`src/rtl/trig_acq_ctrl.sv`:
```
// N-channel trigger/acquisition controller: window comparators with edge or ToT
// qualification, trigger OR, and a pre/post-trigger ring-buffer write sequencer.

module trig_acq_chan #(
  parameter int DW = 8,
  parameter int AW = 10
)(
  input  logic          clk,
  input  logic          rstn,
  input  logic [DW-1:0] i_x,
  input  logic [DW-1:0] i_thr_lo,
  input  logic [DW-1:0] i_thr_hi,
  input  logic          i_neg,
  input  logic [AW-1:0] i_tot,
  input  logic          i_tot_ds,
  input  logic          i_ds_go,
  output logic          o_trig
);
  logic          r_in1, r_in2, r_trig;
  logic [AW:0]   r_tcnt;
  logic [AW:0]   w_tnext;
  logic          w_edge, w_cond, w_qual;

  assign w_edge  = i_neg ? (~r_in1 & r_in2) : (r_in1 & ~r_in2);
  assign w_cond  = i_neg ? ~r_in1 : r_in1;
  assign w_qual  = ~i_tot_ds | i_ds_go;
  assign w_tnext = r_tcnt + 1'b1;
  assign o_trig  = r_trig;

  // r_tcnt==0 means no ToT run in progress; an edge starts a run at 1
  always_ff @(posedge clk or negedge rstn) begin
    if (!rstn) begin
      r_in1  <= 1'b0;
      r_in2  <= 1'b0;
      r_tcnt <= '0;
      r_trig <= 1'b0;
    end else begin
      r_in1  <= (i_x >= i_thr_lo) && (i_x <= i_thr_hi);
      r_in2  <= r_in1;
      r_trig <= 1'b0;
      if (i_tot == '0) begin
        r_tcnt <= '0;
        r_trig <= w_edge;
      end else if (r_tcnt == '0) begin
        if (w_edge) r_tcnt <= {{AW{1'b0}}, 1'b1};
      end else if (w_qual) begin
        if (!w_cond) r_tcnt <= '0;
        else if (w_tnext > {1'b0, i_tot}) begin
          r_trig <= 1'b1;
          r_tcnt <= '0;
        end else r_tcnt <= w_tnext;
      end
    end
  end
endmodule

module trig_acq_ctrl #(
  parameter int NCH   = 4,
  parameter int DW    = 8,
  parameter int AW    = 10,
  parameter int DSW   = 4,
  parameter int ROLLW = 25
)(
  input  logic              clk,
  input  logic              rstn,
  input  logic [NCH*DW-1:0] din,
  input  logic              arm,
  input  logic              ack,
  input  logic [DW-1:0]     thr_lo,
  input  logic [DW-1:0]     thr_hi,
  input  logic [NCH-1:0]    trig_en,
  input  logic              trig_neg,
  input  logic [AW-1:0]     tot,
  input  logic              tot_ds,
  input  logic [DSW-1:0]    ds,
  input  logic [AW-1:0]     pretrig,
  input  logic [AW-1:0]     nsmp,
  input  logic              rolling,
  input  logic [ROLLW-1:0]  roll_period,
  input  logic              ext_trig,
  input  logic              ext_en,
  input  logic              trig_in,
  output logic              wr_en,
  output logic [AW-1:0]     wr_addr,
  output logic [NCH*DW-1:0] wr_data,
  output logic [AW-1:0]     trig_addr,
  output logic [NCH-1:0]    chan_trig,
  output logic              selftrig,
  output logic              busy,
  output logic              data_ready
);
  localparam int DSCW = (1 << DSW) - 1;
  localparam logic [1:0] S_IDLE = 2'd0, S_PRE = 2'd1, S_WAIT = 2'd2, S_POST = 2'd3;

  logic [1:0]        r_state;
  logic [AW-1:0]     r_cnt, r_wr_addr, r_trig_addr;
  logic [DSCW-1:0]   r_ds_cnt;
  logic [ROLLW-1:0]  r_roll;
  logic [NCH*DW-1:0] r_wr_data;
  logic              r_wr_en, r_data_ready, r_ext_s1, r_ext_s2;
  logic [DSCW-1:0]   w_ds_lim;
  logic [AW-1:0]     w_post_len;
  logic [NCH-1:0]    w_chan_trig;
  logic              w_ds_go, w_roll_fire, w_trig;

  // >= rather than == so a ds decrease mid-count still produces a strobe
  assign w_ds_lim    = ~({DSCW{1'b1}} << ds);
  assign w_ds_go     = (ds == '0) || (r_ds_cnt >= w_ds_lim);
  assign w_roll_fire = (r_roll >= roll_period);
  assign w_post_len  = (nsmp > pretrig) ? (nsmp - pretrig) : {{(AW-1){1'b0}}, 1'b1};
  assign selftrig    = (|(w_chan_trig & trig_en)) | (ext_en & r_ext_s2) | (rolling & w_roll_fire);
  assign w_trig      = selftrig | trig_in;

  assign wr_en      = r_wr_en;
  assign wr_addr    = r_wr_addr;
  assign wr_data    = r_wr_data;
  assign trig_addr  = r_trig_addr;
  assign chan_trig  = w_chan_trig;
  assign busy       = (r_state != S_IDLE);
  assign data_ready = r_data_ready;

  for (genvar g = 0; g < NCH; g++) begin : g_ch
    trig_acq_chan #(.DW(DW), .AW(AW)) u_ch (
      .clk      (clk),
      .rstn     (rstn),
      .i_x      (din[g*DW +: DW]),
      .i_thr_lo (thr_lo),
      .i_thr_hi (thr_hi),
      .i_neg    (trig_neg),
      .i_tot    (tot),
      .i_tot_ds (tot_ds),
      .i_ds_go  (w_ds_go),
      .o_trig   (w_chan_trig[g])
    );
  end

  always_ff @(posedge clk or negedge rstn) begin
    if (!rstn) begin
      r_ds_cnt  <= '0;
      r_wr_en   <= 1'b0;
      r_wr_addr <= '0;
      r_wr_data <= '0;
      r_ext_s1  <= 1'b0;
      r_ext_s2  <= 1'b0;
      r_roll    <= '0;
    end else begin
      r_ds_cnt  <= w_ds_go ? '0 : r_ds_cnt + 1'b1;
      r_wr_en   <= w_ds_go & (r_state != S_IDLE);
      r_wr_data <= din;
      if (r_wr_en) r_wr_addr <= r_wr_addr + 1'b1;
      r_ext_s1  <= ext_trig;
      r_ext_s2  <= r_ext_s1;
      if (w_trig) r_roll <= '0;
      else if (~&r_roll) r_roll <= r_roll + 1'b1;
    end
  end

  // triggers outside WAIT are dropped; arm outside IDLE is dropped
  always_ff @(posedge clk or negedge rstn) begin
    if (!rstn) begin
      r_state      <= S_IDLE;
      r_cnt        <= '0;
      r_trig_addr  <= '0;
      r_data_ready <= 1'b0;
    end else begin
      if (ack) r_data_ready <= 1'b0;
      case (r_state)
        S_IDLE: if (arm) begin
          r_state      <= S_PRE;
          r_data_ready <= 1'b0;
          r_cnt        <= '0;
        end
        S_PRE: begin
          if (r_cnt == pretrig) r_state <= S_WAIT;
          else if (r_wr_en) r_cnt <= r_cnt + 1'b1;
        end
        S_WAIT: if (w_trig) begin
          r_trig_addr <= r_wr_addr;
          r_cnt       <= '0;
          r_state     <= S_POST;
        end
        S_POST: begin
          if (r_cnt == w_post_len) begin
            r_state      <= S_IDLE;
            r_data_ready <= 1'b1;
          end else if (r_wr_en) r_cnt <= r_cnt + 1'b1;
        end
        default: r_state <= S_IDLE;
      endcase
    end
  end
endmodule

```
`config.mk`:
```
export PLATFORM = ihp-sg13g2
export DESIGN_NAME = trig_acq_ctrl
export DESIGN_NICKNAME = d
export VERILOG_FILES = /design/src/rtl/trig_acq_ctrl.sv
export SDC_FILE = /design/constraint.sdc
export NUM_CORES = 1
export LEC_CHECK = 0
export BUFFER_PORTS_ARGS = -buffer_cell sg13g2_buf_2
export CAP_MARGIN = 10
export CORE_AREA = 18 18 220 223
export DETAILED_ROUTE_END_ITERATION = 10
export DIE_AREA = 0 0 238 241
export PLACE_DENSITY = 0.77
export RECOVER_POWER = 100
export REMOVE_ABC_BUFFERS = 1
export SYNTH_ARGS = -nofsm -noshare
export SYNTH_HDL_FRONTEND = slang
export SYNTH_HIERARCHICAL = 1
export SYNTH_SLANG_ARGS = --single-unit
```
`constraint.sdc`:
```
create_clock -name clk -period 2.5 [get_ports clk]
set_input_delay 0.125 -clock clk [delete_from_list [all_inputs] [get_ports clk]]
set_output_delay 0.125 -clock clk [all_outputs]
set_load 0.03 [all_outputs]
```
### Yosys cells after proc, flatten, opt, wreduce, memory -nomap -nowiden

Cells that the tools add are included.

* register bits: 164
* output and inout port bits: 60

* add/sub/neg operators: 9
* magnitude comparators: 15
* equal/unequal tests: 16
* shifts and indexed selects: 1
* multiplexer cells: 71
* bitwise operators: 26
* reductions and logical operators: 26

Operators by type and width (number)
* $mux 11: 24
* $mux 10: 6
* $mux 25: 2
* $add 11x1->11 const B: 4
* $gt 11x10->1: 4
* $logic_not 11->1: 4
* $pmux 10 s4: 1
* $ge 8x8->1: 4
* $le 8x8->1: 4
* $mux 1: 31
* $add 25x1->25 const B: 1
* $ge 25x25->1: 1
* $reduce_and 25->1: 1
* $add 10x1->10 const B: 2
* $eq 10x10->1: 2
* $add 15x1->15 const B: 1
* $ge 15x15->1: 1
* $mux 15: 1
* $not 15->15: 1
* $shl 15x4->15 const A: 1
* $ne 2x2->1 const B: 7
* $reduce_bool 3->1: 4
* $and 1x1->1: 11
* $gt 10x10->1: 1
* other kinds (20): 45

### Logic depth before layout (Yosys ltp)

Gate-level depths: netlist (run 1).

* depth in word-level cells: 8
* depth in mapped cells: 18
* depth with buffers taken out: 15

### Modules after synthesis

The synthesis (run 1) kept the hierarchy.

Modules (own cells, without submodules)
* trig_acq_ctrl: instances 1, cells each 735, area each 11415.5 um^2, seq. area each 5290.8 um^2
* trig_acq_chan: instances 4, cells each 228, area each 2668.8 um^2, seq. area each 636.9 um^2

### Worst setup path before layout (run 1)

No wires, ideal clock.

* path type: input port to flip-flop
* from: in ds[1]
* to: reg g_ch[0].u_ch.r_tcnt[4]
* library setup time: 120 ps
* arrival time: 2042 ps
* data required time: 2380 ps
* slack: 338 ps
* stages: 18
* path through: buf_1 > inv_1 > o21ai_1 > a22oi_1 > nor4_1 > o21ai_1 > a221oi_1 > a22oi_1 > o21ai_1 > o21ai_1 > buf_1 > buf_1 > nor2b_1 > mux2_1 > nand2_2 > nand3_1 > buf_4 > and4_1

* word-level cells in the longest chain between the ends: 7
* elaborated cells between the ends (all ways): 8
* classes of those cells: order compare (1); shift (1); bitwise (2); reduce/logical (4)

Ends and longest elaborated chain
* start: declaration: line 75 `input logic [DSW-1:0] ds,`
* $shl 15x4->15: line 107 `assign w_ds_lim = ~({DSCW{1'b1}} << ds);`
* $not 15->15: line 107
* $ge 15x15->1: line 108 `assign w_ds_go = (ds == '0) || (r_ds_cnt >= w_ds_lim);`
* $logic_or 1x1->1 (*): line 108
* net w_ds_go: line 104 `logic w_ds_go, w_roll_fire, w_trig;`
* $or 1x1->1 (*): line 26 `assign w_qual = ~i_tot_ds | i_ds_go;`
* $reduce_bool 3->1 (no source line) (*)
* $reduce_and 2->1 (no source line) (*)
* end signal: assignment: line 45 `if (w_edge) r_tcnt <= {{AW{1'b0}}, 1'b1};`
* end signal: assignment: line 51 `end else r_tcnt <= w_tnext;`
* end: declaration: line 20 `logic [AW:0] r_tcnt;`

Mark *: on every way through the listed nets, which the timed path passes. The rest lies on a longest branch.
A chain may end at the register's enable or synchronous reset.

### Worst setup path after layout (run 1)

* from: reg r_ds_cnt[0]
* to: reg g_ch[3].u_ch.r_tcnt[1]

* word-level cells in the longest chain between the ends: 5

Ends and longest elaborated chain
* start: declaration: line 97 `logic [DSCW-1:0] r_ds_cnt;`
* start signal: assignment: line 147 `r_ds_cnt <= w_ds_go ? '0 : r_ds_cnt + 1'b1;`
* $ge 15x15->1: line 108
* $logic_or 1x1->1: line 108
* $or 1x1->1: line 26
* $reduce_bool 3->1 (no source line)
* $reduce_and 2->1 (no source line)
* end signal: assignment: line 45
* end signal: assignment: line 51
* end: declaration: line 20

No other way between the ends.

==> run metrics, run 1 <==
status finished with violations; failing checks max-fanout violations; Seq cells post-synth 160; cell row count 53; Die H 241 um; Area growth syn-to-layout 16.0%; top cell type's share of synthesized area 35.5%; wire length on Metal3 22,000 um; DR iter-0 viols 1,156; Wirelength per Cell 26.1 um; Clock Latency Late Sink 370 ps; cells after synthesis 1,647; GRT overflow 0; # setup viols final 0; I/O pins 181; r2r setup slk 220 ps; DRC 0; setup ws final 224 ps; crit path launch type flop; Crit. End Element flop; Max Slew Vio Count 0; Yosys cell types 35; most used cell, CP o21ai_1; DR vias 12,900; Post-CTS Setup Bufs 0; Period minus WS final 2280 ps; ANT cells 0; clock transition at the registers of the reported paths 30 ps; hold path startpoint thr_lo[7]; initial antenna violation count 0; reg2reg start r_ds_cnt[0]; syn avg cell area 13.4 um^2; Post-DP Area 0.0237 mm^2; Routability Congestion 0.570; Synth area leaders dfrbpq_1 35%, o21ai_1 7.3%, nor2_1 5.5%; Cell Chain, Critical Path o21ai_1 -> a22oi_1 -> nor4_1 -> o21ai_1 -> a221oi_1 -> a22oi_1 -> o21ai_1 -> o21ai_1 -> buf_2 -> buf_1 -> nor2b_1 -> mux2_1 -> nand2_2 -> nand3_1 -> buf_1 -> and2_1; Yosys warning count 7; Layout Utilization 63.5%; Peak VDD IR 6770 uV; chip width 238 um; Hold EP g_ch[2].u_ch/r_in1; commonest non-fill, non-tap cell in the layout buf_1; PostCTS Resize Cnt 0; r2r worst-path depth 16; fin area 0.0256 mm^2; worst min-delay path class in -> reg; Power Density 337 mW/mm^2; # port buffers 180; max incr delay on CP 240 ps; die area 0.0574 mm^2; Post-Syn Area 0.0221 mm^2; total track usage 11.4%; cts bufs inserted 49; H-tree depth 5; Hold Crit Depth 4; Final #Nets 2,074; Final period util 91.0%; Metal2 WL 26,000 um; Detail Placement HPWL 38,600 um; core area 0.0404 mm^2; pins over their fanout limit 1; final hold viol count 0; Routed Metal4 length 2840 um; Static Leak 1060 nW; sequential element share of the synthesized area 35.5%; setup tns final 0 ps; vias in the first global route 12,600; RSZ-0062 raised after global routing no; crit path kind reg -> reg; root buf cell buf_8; achievable frequency 439 MHz; DRT antenna net count 0; share of post-route cells with drive strength above 1 7.74%; reg-to-reg endpoint g_ch[3].u_ch/r_tcnt[1]; first-pass GRT wire length 80,700 um; Worst-Margin Slew 431 ps; TritonCTS clock tree built; CTS Sinks 160; Worst EP arrival 2530 ps; dpl ws 244 ps; Tap Cells 0; WL final 50,900 um; Worst Path Max Fanout 8; Worst Path Required 2750 ps; Via density 6.61; clock skew 9.46 ps; Clock Tree Buf Depth 3; max_cap viols 0; Worst slew margin 82.8%; leading cell types in the layout, fill and taps excluded 199 x buf_1, 177 x o21ai_1, 166 x nor2_1; router iterations before antenna repair 5; Starting Density 54.7%; crit path max-delay cell type dfrbpq_1; total chip power 8.64 mW; largest net degree at the start of global routing 17; Synth area leader dfrbpq_1
-- cell usage after synthesis (all sizes together) --
cell type,instances
or3,1
nand2,130
nor3,43
dfrbpq,160
xnor2,73
and4,19
mux2,21
and3,15
or2,15
a21oi,82
nor2b,75
a21o,15
a221oi,45
nand4,56
and2,57
nand3b,8
xor2,26
nand2b,99
or4,7
nor2,166
buf,67
nor4,38
nand3,98
a22oi,38
o21ai,177
inv,116
-- layout make-up --
| class | instances | area, um^2 |
|---|---|---|
| clock buffer | 49 | 1500 |
| timing repair buffer | 322 | 2810 |
| multi-input combinational | 1304 | 12800 |
| fill | 2167 | 14800 |
| sequential | 160 | 7840 |
| inverter | 116 | 639 |
-- kinds of logic (layout without fill, tap and decap cells) --
kind of cell	Yosys count	count (layout)	share of synthesized area [%]
flip-flops	160	160	35.5
AO/OA/AOI/OAI	357	357	16.3
XOR/XNOR	99	99	6.51
AND/OR/NAND/NOR	827	827	33.6
buffers and inverters	183	487	6.41
multiplexers	21	21	1.72
-- stage by stage --
| stage | instances | hold WS (ps) |
|---|---|---|
| final | 1951 | 73.4 |
| after global routing | 1951 | 55.1 |
| after CTS | 1951 | 7.73 |
| after detailed placement | 1867 | 191 |
| after global placement | 1867 | 190 |
| after floorplan | 1580 | 157 |
-- state kept, by name, summed over array words and instances (netlist names) --
signal            cells
g_ch.u_ch/r_tcnt     40
wr_data              32
r_roll               25
r_ds_cnt             15
r_cnt                10
trig_addr            10
wr_addr              10
g_ch.u_ch/o_trig      4
g_ch.u_ch/r_in1       4
g_ch.u_ch/r_in2       4
r_state               2
data_ready            1
r_ext_s1              1
r_ext_s2              1
wr_en                 1
-- where the power goes --
group	switching [mW]	internal (mW)
combinational	1.04	0.698
sequential	0.267	3.86
clock	0.877	1.90
-- worst max path at each step --
stage	slack [ps]	startpoint	end	depth (start not counted)
final	220	r_ds_cnt[0]	g_ch[3].u_ch/r_tcnt[1]	16
after CTS	250	r_ds_cnt[0]	g_ch[3].u_ch/r_tcnt[1]	16
after detailed placement	240	ds[1]	g_ch[3].u_ch/r_tcnt[9]	18
after global placement	350	ds[1]	g_ch[3].u_ch/r_tcnt[8]	18
after floorplan	290	r_ds_cnt[0]	g_ch[0].u_ch/r_tcnt[4]	13
after global routing	9	r_ds_cnt[0]	g_ch[3].u_ch/r_tcnt[9]	16
-- per-layer routing --
metal / share of wire, % / vias up / GRT usage, %
Metal5: 0.077 / - / 0
Metal2: 51 / 5829 / 29.5
Metal4: 5.6 / 11 / 0.0913
Metal1: - / 6493 / -
Metal3: 43 / 571 / 17.6
-- repair_timing --
item | CTS | global route
setup endpoints to repair | 0 | 1
hold endpoints to repair | 36 | 0
hold buffers | 35 | 0
-- worst max-delay path, delay by kind of cell, from the launching register on --
kind / cells / cell delay [ps]
flip-flops: 1 / 240
AO/OA/AOI/OAI: 7 / 870
buffers and inverters: 3 / 380
multiplexers: 1 / 140
AND/OR/NAND/NOR: 5 / 520
Power figures use the tool's default switching activity.
==> run 2, diff against run 1 <==
CORE_AREA = 18 18 211 214   (was 18 18 220 223)
DIE_AREA = 0 0 229 232   (was 0 0 238 241)
SYNTH_HIERARCHICAL = not set   (was 1)
==> run metrics, run 2 <==
Largest register FFs 40 (unchanged); Post-Syn Area 0.0202 mm^2 (-8.7%); Yosys warning count 1 (-6); DR vias 11,100 (-14%); router iterations before antenna repair 5 (unchanged); max_cap viols 0 (unchanged); DRC 0 (unchanged); Worst Path Required 2750 ps (about the same); Clock Latency Late Sink 370 ps (about the same); sequential element share of the synthesized area 38.9% (+3.4 points); Die H 232 um (-3.7%); Synth area leaders dfrbpq_1 39%, o21ai_1 5.9%, nor2_1 5.5%; Final period util 89.4% (-1.6 points); # port buffers 180 (unchanged); Peak VDD IR 8010 uV (+18%); max incr delay on CP 230 ps (about the same); cell row count 51 (-3.8%); top cell type's share of synthesized area 38.9% (+3.4 points); clock transition at the registers of the reported paths 30 ps (about the same); launch point of the critical path g_ch[1].u_ch.r_tcnt[2]; Detail Placement HPWL 33,100 um (-14%); syn avg cell area 13.7 um^2 (+2.2%); final hold viol count 0 (unchanged); cts bufs inserted 49 (unchanged); total track usage 10.7% (-0.74 points); Wirelength per Cell 25.8 um (-1.3%); Worst slew margin 84.0% (+1.2 points); Clock Tree Buf Depth 3 (unchanged); Starting Density 54.4% (-0.33 points); main flop type after synthesis dfrbpq_1; I/O pins 181 (unchanged); Biggest register g_ch.u_ch.r_tcnt; ANT cells 0 (unchanged); reg2reg start g_ch[1].u_ch.r_tcnt[2]; Power Density 365 mW/mm^2 (+8.2%); Crit. End Element flop; pins over their fanout limit 1 (unchanged); cells after synthesis 1,472 (-11%); share of post-route cells with drive strength above 1 8.99% (+1.3 points); DRT antenna net count 0 (unchanged); initial antenna violation count 0 (unchanged); RSZ-0062 raised after global routing no; root buf cell buf_8; Layout fillers 1,970 (-9.1%); Synth area leader dfrbpq_1; leading cell types in the layout, fill and taps excluded 160 x dfrbpq_1, 160 x buf_1, 154 x nor2_1; die area 0.0531 mm^2 (-7.4%); clock skew 7.28 ps (-2.17 ps); most common cell in the netlist dfrbpq_1; largest net degree at the start of global routing 17 (unchanged); reg-to-reg endpoint g_ch[1].u_ch.r_tcnt[3]; # setup viols final 0 (unchanged); core area 0.0371 mm^2 (-8.1%); H-tree depth 5 (unchanged); Period minus WS final 2240 ps (-40.6 ps); Yosys cell types 41 (+17%); r2r worst-path depth 14 (-2); Final #Nets 1,813 (-13%); Seq cells post-synth 160 (unchanged); first-pass GRT wire length 69,500 um (-14%); GRT overflow 0 (unchanged); crit path launch type flop; chip width 229 um (-3.8%); CTS Sinks 160 (unchanged); failing checks max-fanout violations; WL final 43,500 um (-15%); Static Leak 1010 nW (-4.5%); Via density 6.56 (-0.85%); status finished with violations; worst min-delay path class in -> reg; vias in the first global route 11,100 (-12%); r2r setup slk 260 ps (+40 ps); achievable frequency 447 MHz (+1.8%); Area growth syn-to-layout 14.7%; Cell Chain, Critical Path buf_1 -> nand3_1 -> o21ai_1 -> nor4_2 -> a221oi_1 -> or3_1 -> a221oi_1 -> nand3_1 -> a21oi_1 -> a22oi_1 -> buf_2 -> buf_1 -> a21oi_1 -> o21ai_1; WHS 45.2 ps (-28.2 ps); crit path kind reg -> reg; Synth top cells by count 160 x dfrbpq_1, 154 x nor2_1, 132 x o21ai_1, 119 x inv_1, 108 x nand2_1; Tap Cells 0 (unchanged); DR iter-0 viols 727 (-37%); Max Slew Vio Count 0 (unchanged); Worst EP arrival 2480 ps (-50 ps); Worst-Margin Slew 401 ps (-30.6 ps); Routability Congestion 0.596 (+4.5%); crit path max-delay cell type nor4_2; total chip power 8.45 mW (-2.3%); setup tns final 0 ps (unchanged); TritonCTS clock tree built; CP endpoint g_ch[1].u_ch.r_tcnt[3]; hold path startpoint thr_lo[7]; Worst Path Max Fanout 6 (-2)
-- run 2: worst min-delay path by stage --
| stage | slack (ps) | cells after the start | to |
|---|---|---|---|
| after floorplan | 160 | 0 | r_ext_s1 |
| after global placement | 190 | 0 | r_ext_s2 |
| after detailed placement | 190 | 0 | r_ext_s2 |
| after CTS | 20 | 4 | g_ch[3].u_ch.r_in1 |
| after global routing | 30 | 4 | g_ch[3].u_ch.r_in1 |
| final | 50 | 4 | g_ch[3].u_ch.r_in1 |
-- run 2: through the flow --
| step | utilization (%) | setup WS, ps | cell area [um^2] | instances |
|---|---|---|---|---|
| floorplan | - | 377 | 19100 | 1357 |
| global placement | 57.3 | 268 | 21200 | 1603 |
| detailed placement | 57.3 | 265 | 21200 | 1603 |
| CTS | 62.9 | 252 | 23300 | 1688 |
| global route | 62.4 | 40.7 | 23100 | 1690 |
| finish | 62.4 | 265 | 23100 | 1690 |
-- run 2: kinds of logic after synthesis --
family,after synthesis,share of synthesized area (%)
buf+inv,236,8.54
mux,15,1.36
flops,160,38.9
simple gates,640,28.2
xor+xnor,75,5.40
compound gates,346,17.6
-- run 2: repair_timing --
action                                  4_1_cts  5_1_grt
setup buffers                                 0        2
endpoints found under the setup margin        0        2
gates resized for setup                       0        0
hold buffers                                 36        0
hold endpoints to repair                     37        0
-- run 2: per-layer routing --
layer | up-vias | routed length, um | global-route usage [%]
Metal1 | 5618 | - | -
Metal2 | 5056 | 21800 | 26.0
Metal3 | 409 | 19600 | 17.4
Metal4 | 0 | 2160 | 0.275
Metal5 | - | 0 | 0
-- run 2: worst max-delay path: cells and delay by family, from the launching register on --
family / cells / cell delay (ps)
and+or+nand+nor: 4 / 650
buffers and inverters: 3 / 370
DFF: 1 / 200
AOI/OAI and AO/OA: 7 / 900
-- run 2: area by class of cell --
cell class	count	area (um^2)	area share [%]
timing repair buffer	284	2550	11.0
clock buffer	49	1500	6.50
inverter	121	662	2.86
multi-input combinational	1076	10600	45.8
sequential	160	7840	33.9
-- run 2: power by group --
part	internal, mW	switching (mW)
registers	3.81	0.237
logic	0.632	1.00
clock network	1.90	0.876
total	6.33	2.11
==> run 3, diff against run 2 <==
CAP_MARGIN = 20   (was 10)
RECOVER_POWER = 25   (was 100)
==> run metrics, run 3 (synthesized netlist as in run 2, its figures left out) <==
status finished with violations; failing checks max-fanout violations; clock skew 7.18 ps (-0.103 ps); largest net degree at the start of global routing 17 (unchanged); # setup viols final 0 (unchanged); total track usage 10.7% (unchanged); Die H 232 um (unchanged); Clock Latency Late Sink 370 ps (about the same); Power Density 364 mW/mm^2 (-0.34%); CP endpoint g_ch[1].u_ch.r_tcnt[3]; RSZ-0062 raised after global routing no; PostCTS Resize Cnt 0 (unchanged); Internal Pwr Total 6.35 mW (+0.30%); DRT antenna net count 0 (unchanged); Flop pwr share 47.7% (about the same); Metal2 usage 26.0% (unchanged); crit path launch type flop; die area 0.0531 mm^2 (unchanged); router iterations before antenna repair 4 (-1); ANT cells 0 (unchanged); TritonCTS clock tree built; GRT Metal4 Usage 0.275% (unchanged); commonest non-fill, non-tap cell in the layout dfrbpq_1; Area growth syn-to-layout 15.4%; WHS 47.5 ps (+2.34 ps); # port buffers 180 (unchanged); r2r setup slk 260 ps (about the same); Peak VDD IR 7930 uV (-1.0%); Clock Tree Buf Depth 3 (unchanged); switching part of the total 25.0% (-0.044 points); chip width 229 um (unchanged); cell row count 51 (unchanged); Routability Congestion 0.596 (unchanged); achievable frequency 447 MHz (-0.10%); clock transition at the registers of the reported paths 30 ps (about the same); share of post-route cells with drive strength above 1 12.7% (+3.7 points); I/O pins 181 (unchanged); setup tns final 0 ps (unchanged); Period minus WS final 2240 ps (+2.26 ps); Worst-Margin Slew 380 ps (-20.6 ps); Static Leak 1010 nW (about the same); reg-to-reg endpoint g_ch[1].u_ch.r_tcnt[3]; leading cell types in the layout, fill and taps excluded 160 x dfrbpq_1, 154 x nor2_1, 148 x buf_2; WL final 43,500 um (about the same); Worst EP arrival 2490 ps (about the same); DR iter-0 viols 686 (-5.6%); worst min-delay path class in -> reg; vias in the first global route 11,100 (unchanged); Layout fillers 1,931 (-2.0%); DR vias 11,100 (+0.19%); grt peak-use layer Metal2; Crit. End Element flop; max_cap viols 0 (unchanged); crit path kind reg -> reg; final hold viol count 0 (unchanged); Gate power share 19.5% (+0.2 points); Starting Density 54.4% (unchanged); Worst Path Required 2750 ps (about the same); Worst slew margin 84.8% (+0.82 points); core area 0.0371 mm^2 (unchanged); root buf cell buf_8; launch point of the critical path g_ch[1].u_ch.r_tcnt[2]; Wirelength per Cell 25.7 um (about the same); CTS Sinks 160 (unchanged); pins over their fanout limit 1 (unchanged); total chip power 8.47 mW (+0.24%); Clk network pwr share 32.7% (about the same); r2r worst-path depth 14 (unchanged); first-pass GRT wire length 69,500 um (unchanged); Post-DP Area 0.0212 mm^2 (unchanged); Biggest register g_ch.u_ch.r_tcnt; GRT overflow 0 (unchanged); Via density 6.57 (+0.19%); Final #Nets 1,813 (unchanged); GR Util Metal3 17.4% (unchanged); Final period util 89.5% (+0.090 points); fin area 0.0233 mm^2 (+0.58%); Max Slew Vio Count 0 (unchanged); cts bufs inserted 49 (unchanged); switching pwr 2.12 mW (about the same); Worst Path Max Fanout 6 (unchanged); DRC 0 (unchanged); reg2reg start g_ch[1].u_ch.r_tcnt[2]; Detail Placement HPWL 33,100 um (unchanged); Largest register FFs 40 (unchanged); H-tree depth 5 (unchanged); Tap Cells 0 (unchanged); initial antenna violation count 0 (unchanged)
## run 3: cell count changes in the layout (fill, tap and decap cells not counted)
cell	before	now
nor3_1	45	44
buf_4	0	1
nor4_2	3	4
buf_1	160	99
nor4_1	25	24
buf_2	88	148
nor3_2	0	1
## run 3: power by group through the flow
stage / clock network [mW] / registers, mW / logic (mW)
after floorplan: 0 / 4.07 / 1.00
after global placement: 0 / 4.06 / 1.56
after detailed placement: 0 / 4.06 / 1.59
after CTS: 2.79 / 4.04 / 1.63
after global routing: 2.92 / 4.07 / 1.84
final: 2.77 / 4.04 / 1.65
## run 3: routing by layer
metal | share of wire [%] | wire length (um) | vias up
Metal3 | 45 | 19500 | 395
Metal2 | 50 | 21800 | 5092
Metal5 | 0.021 | 9 | -
Metal1 | - | - | 5615
Metal4 | 4.9 | 2140 | 2
## run 3: worst min path at each step
stage,start,to,depth (start not counted)
final,thr_lo[7],g_ch[3].u_ch.r_in1,4
after global routing,thr_lo[7],g_ch[3].u_ch.r_in1,4
after CTS,thr_lo[7],g_ch[3].u_ch.r_in1,4
after detailed placement,r_ext_s1,r_ext_s2,0
after global placement,r_ext_s1,r_ext_s2,0
after floorplan,ext_trig,r_ext_s1,0
## run 3: final cells by class
| class | instances | area, um^2 | share of cell area, % |
|---|---|---|---|
| Timing Repair Buffer | 284 | 2660 | 11.4 |
| Sequential cell | 160 | 7840 | 33.7 |
| Clock buffer | 49 | 1500 | 6.46 |
| Multi-Input combinational cell | 1076 | 10600 | 45.6 |
| Inverter | 121 | 662 | 2.84 |
## run 3: timing repair
action,in CTS,in global routing
endpoints found under the setup margin,0,2
setup buffers,0,2
hold buffers,36,0
endpoints found under the hold margin,37,0
## run 3: metrics by stage
step | util, % | setup slack [ps] | std cells
4_1_cts | 62.9 | 252 | 1688
2_1_floorplan | - | 377 | 1357
6_report | 62.7 | 263 | 1690
5_1_grt | 62.7 | 40.7 | 1690
3_3_place_gp | 57.3 | 268 | 1603
3_5_place_dp | 57.3 | 265 | 1603
## run 3: critical path: stages, from the launching register on
cell and delay, ps:
dfrbpq_1 200, buf_1 120, nand3_1 140, o21ai_1 180, nor4_2 230, a221oi_1 130
or3_1 180, a221oi_1 180, nand3_1 100, a21oi_1 120, a22oi_1 100, buf_2 120
buf_1 130, a21oi_1 120, o21ai_1 70
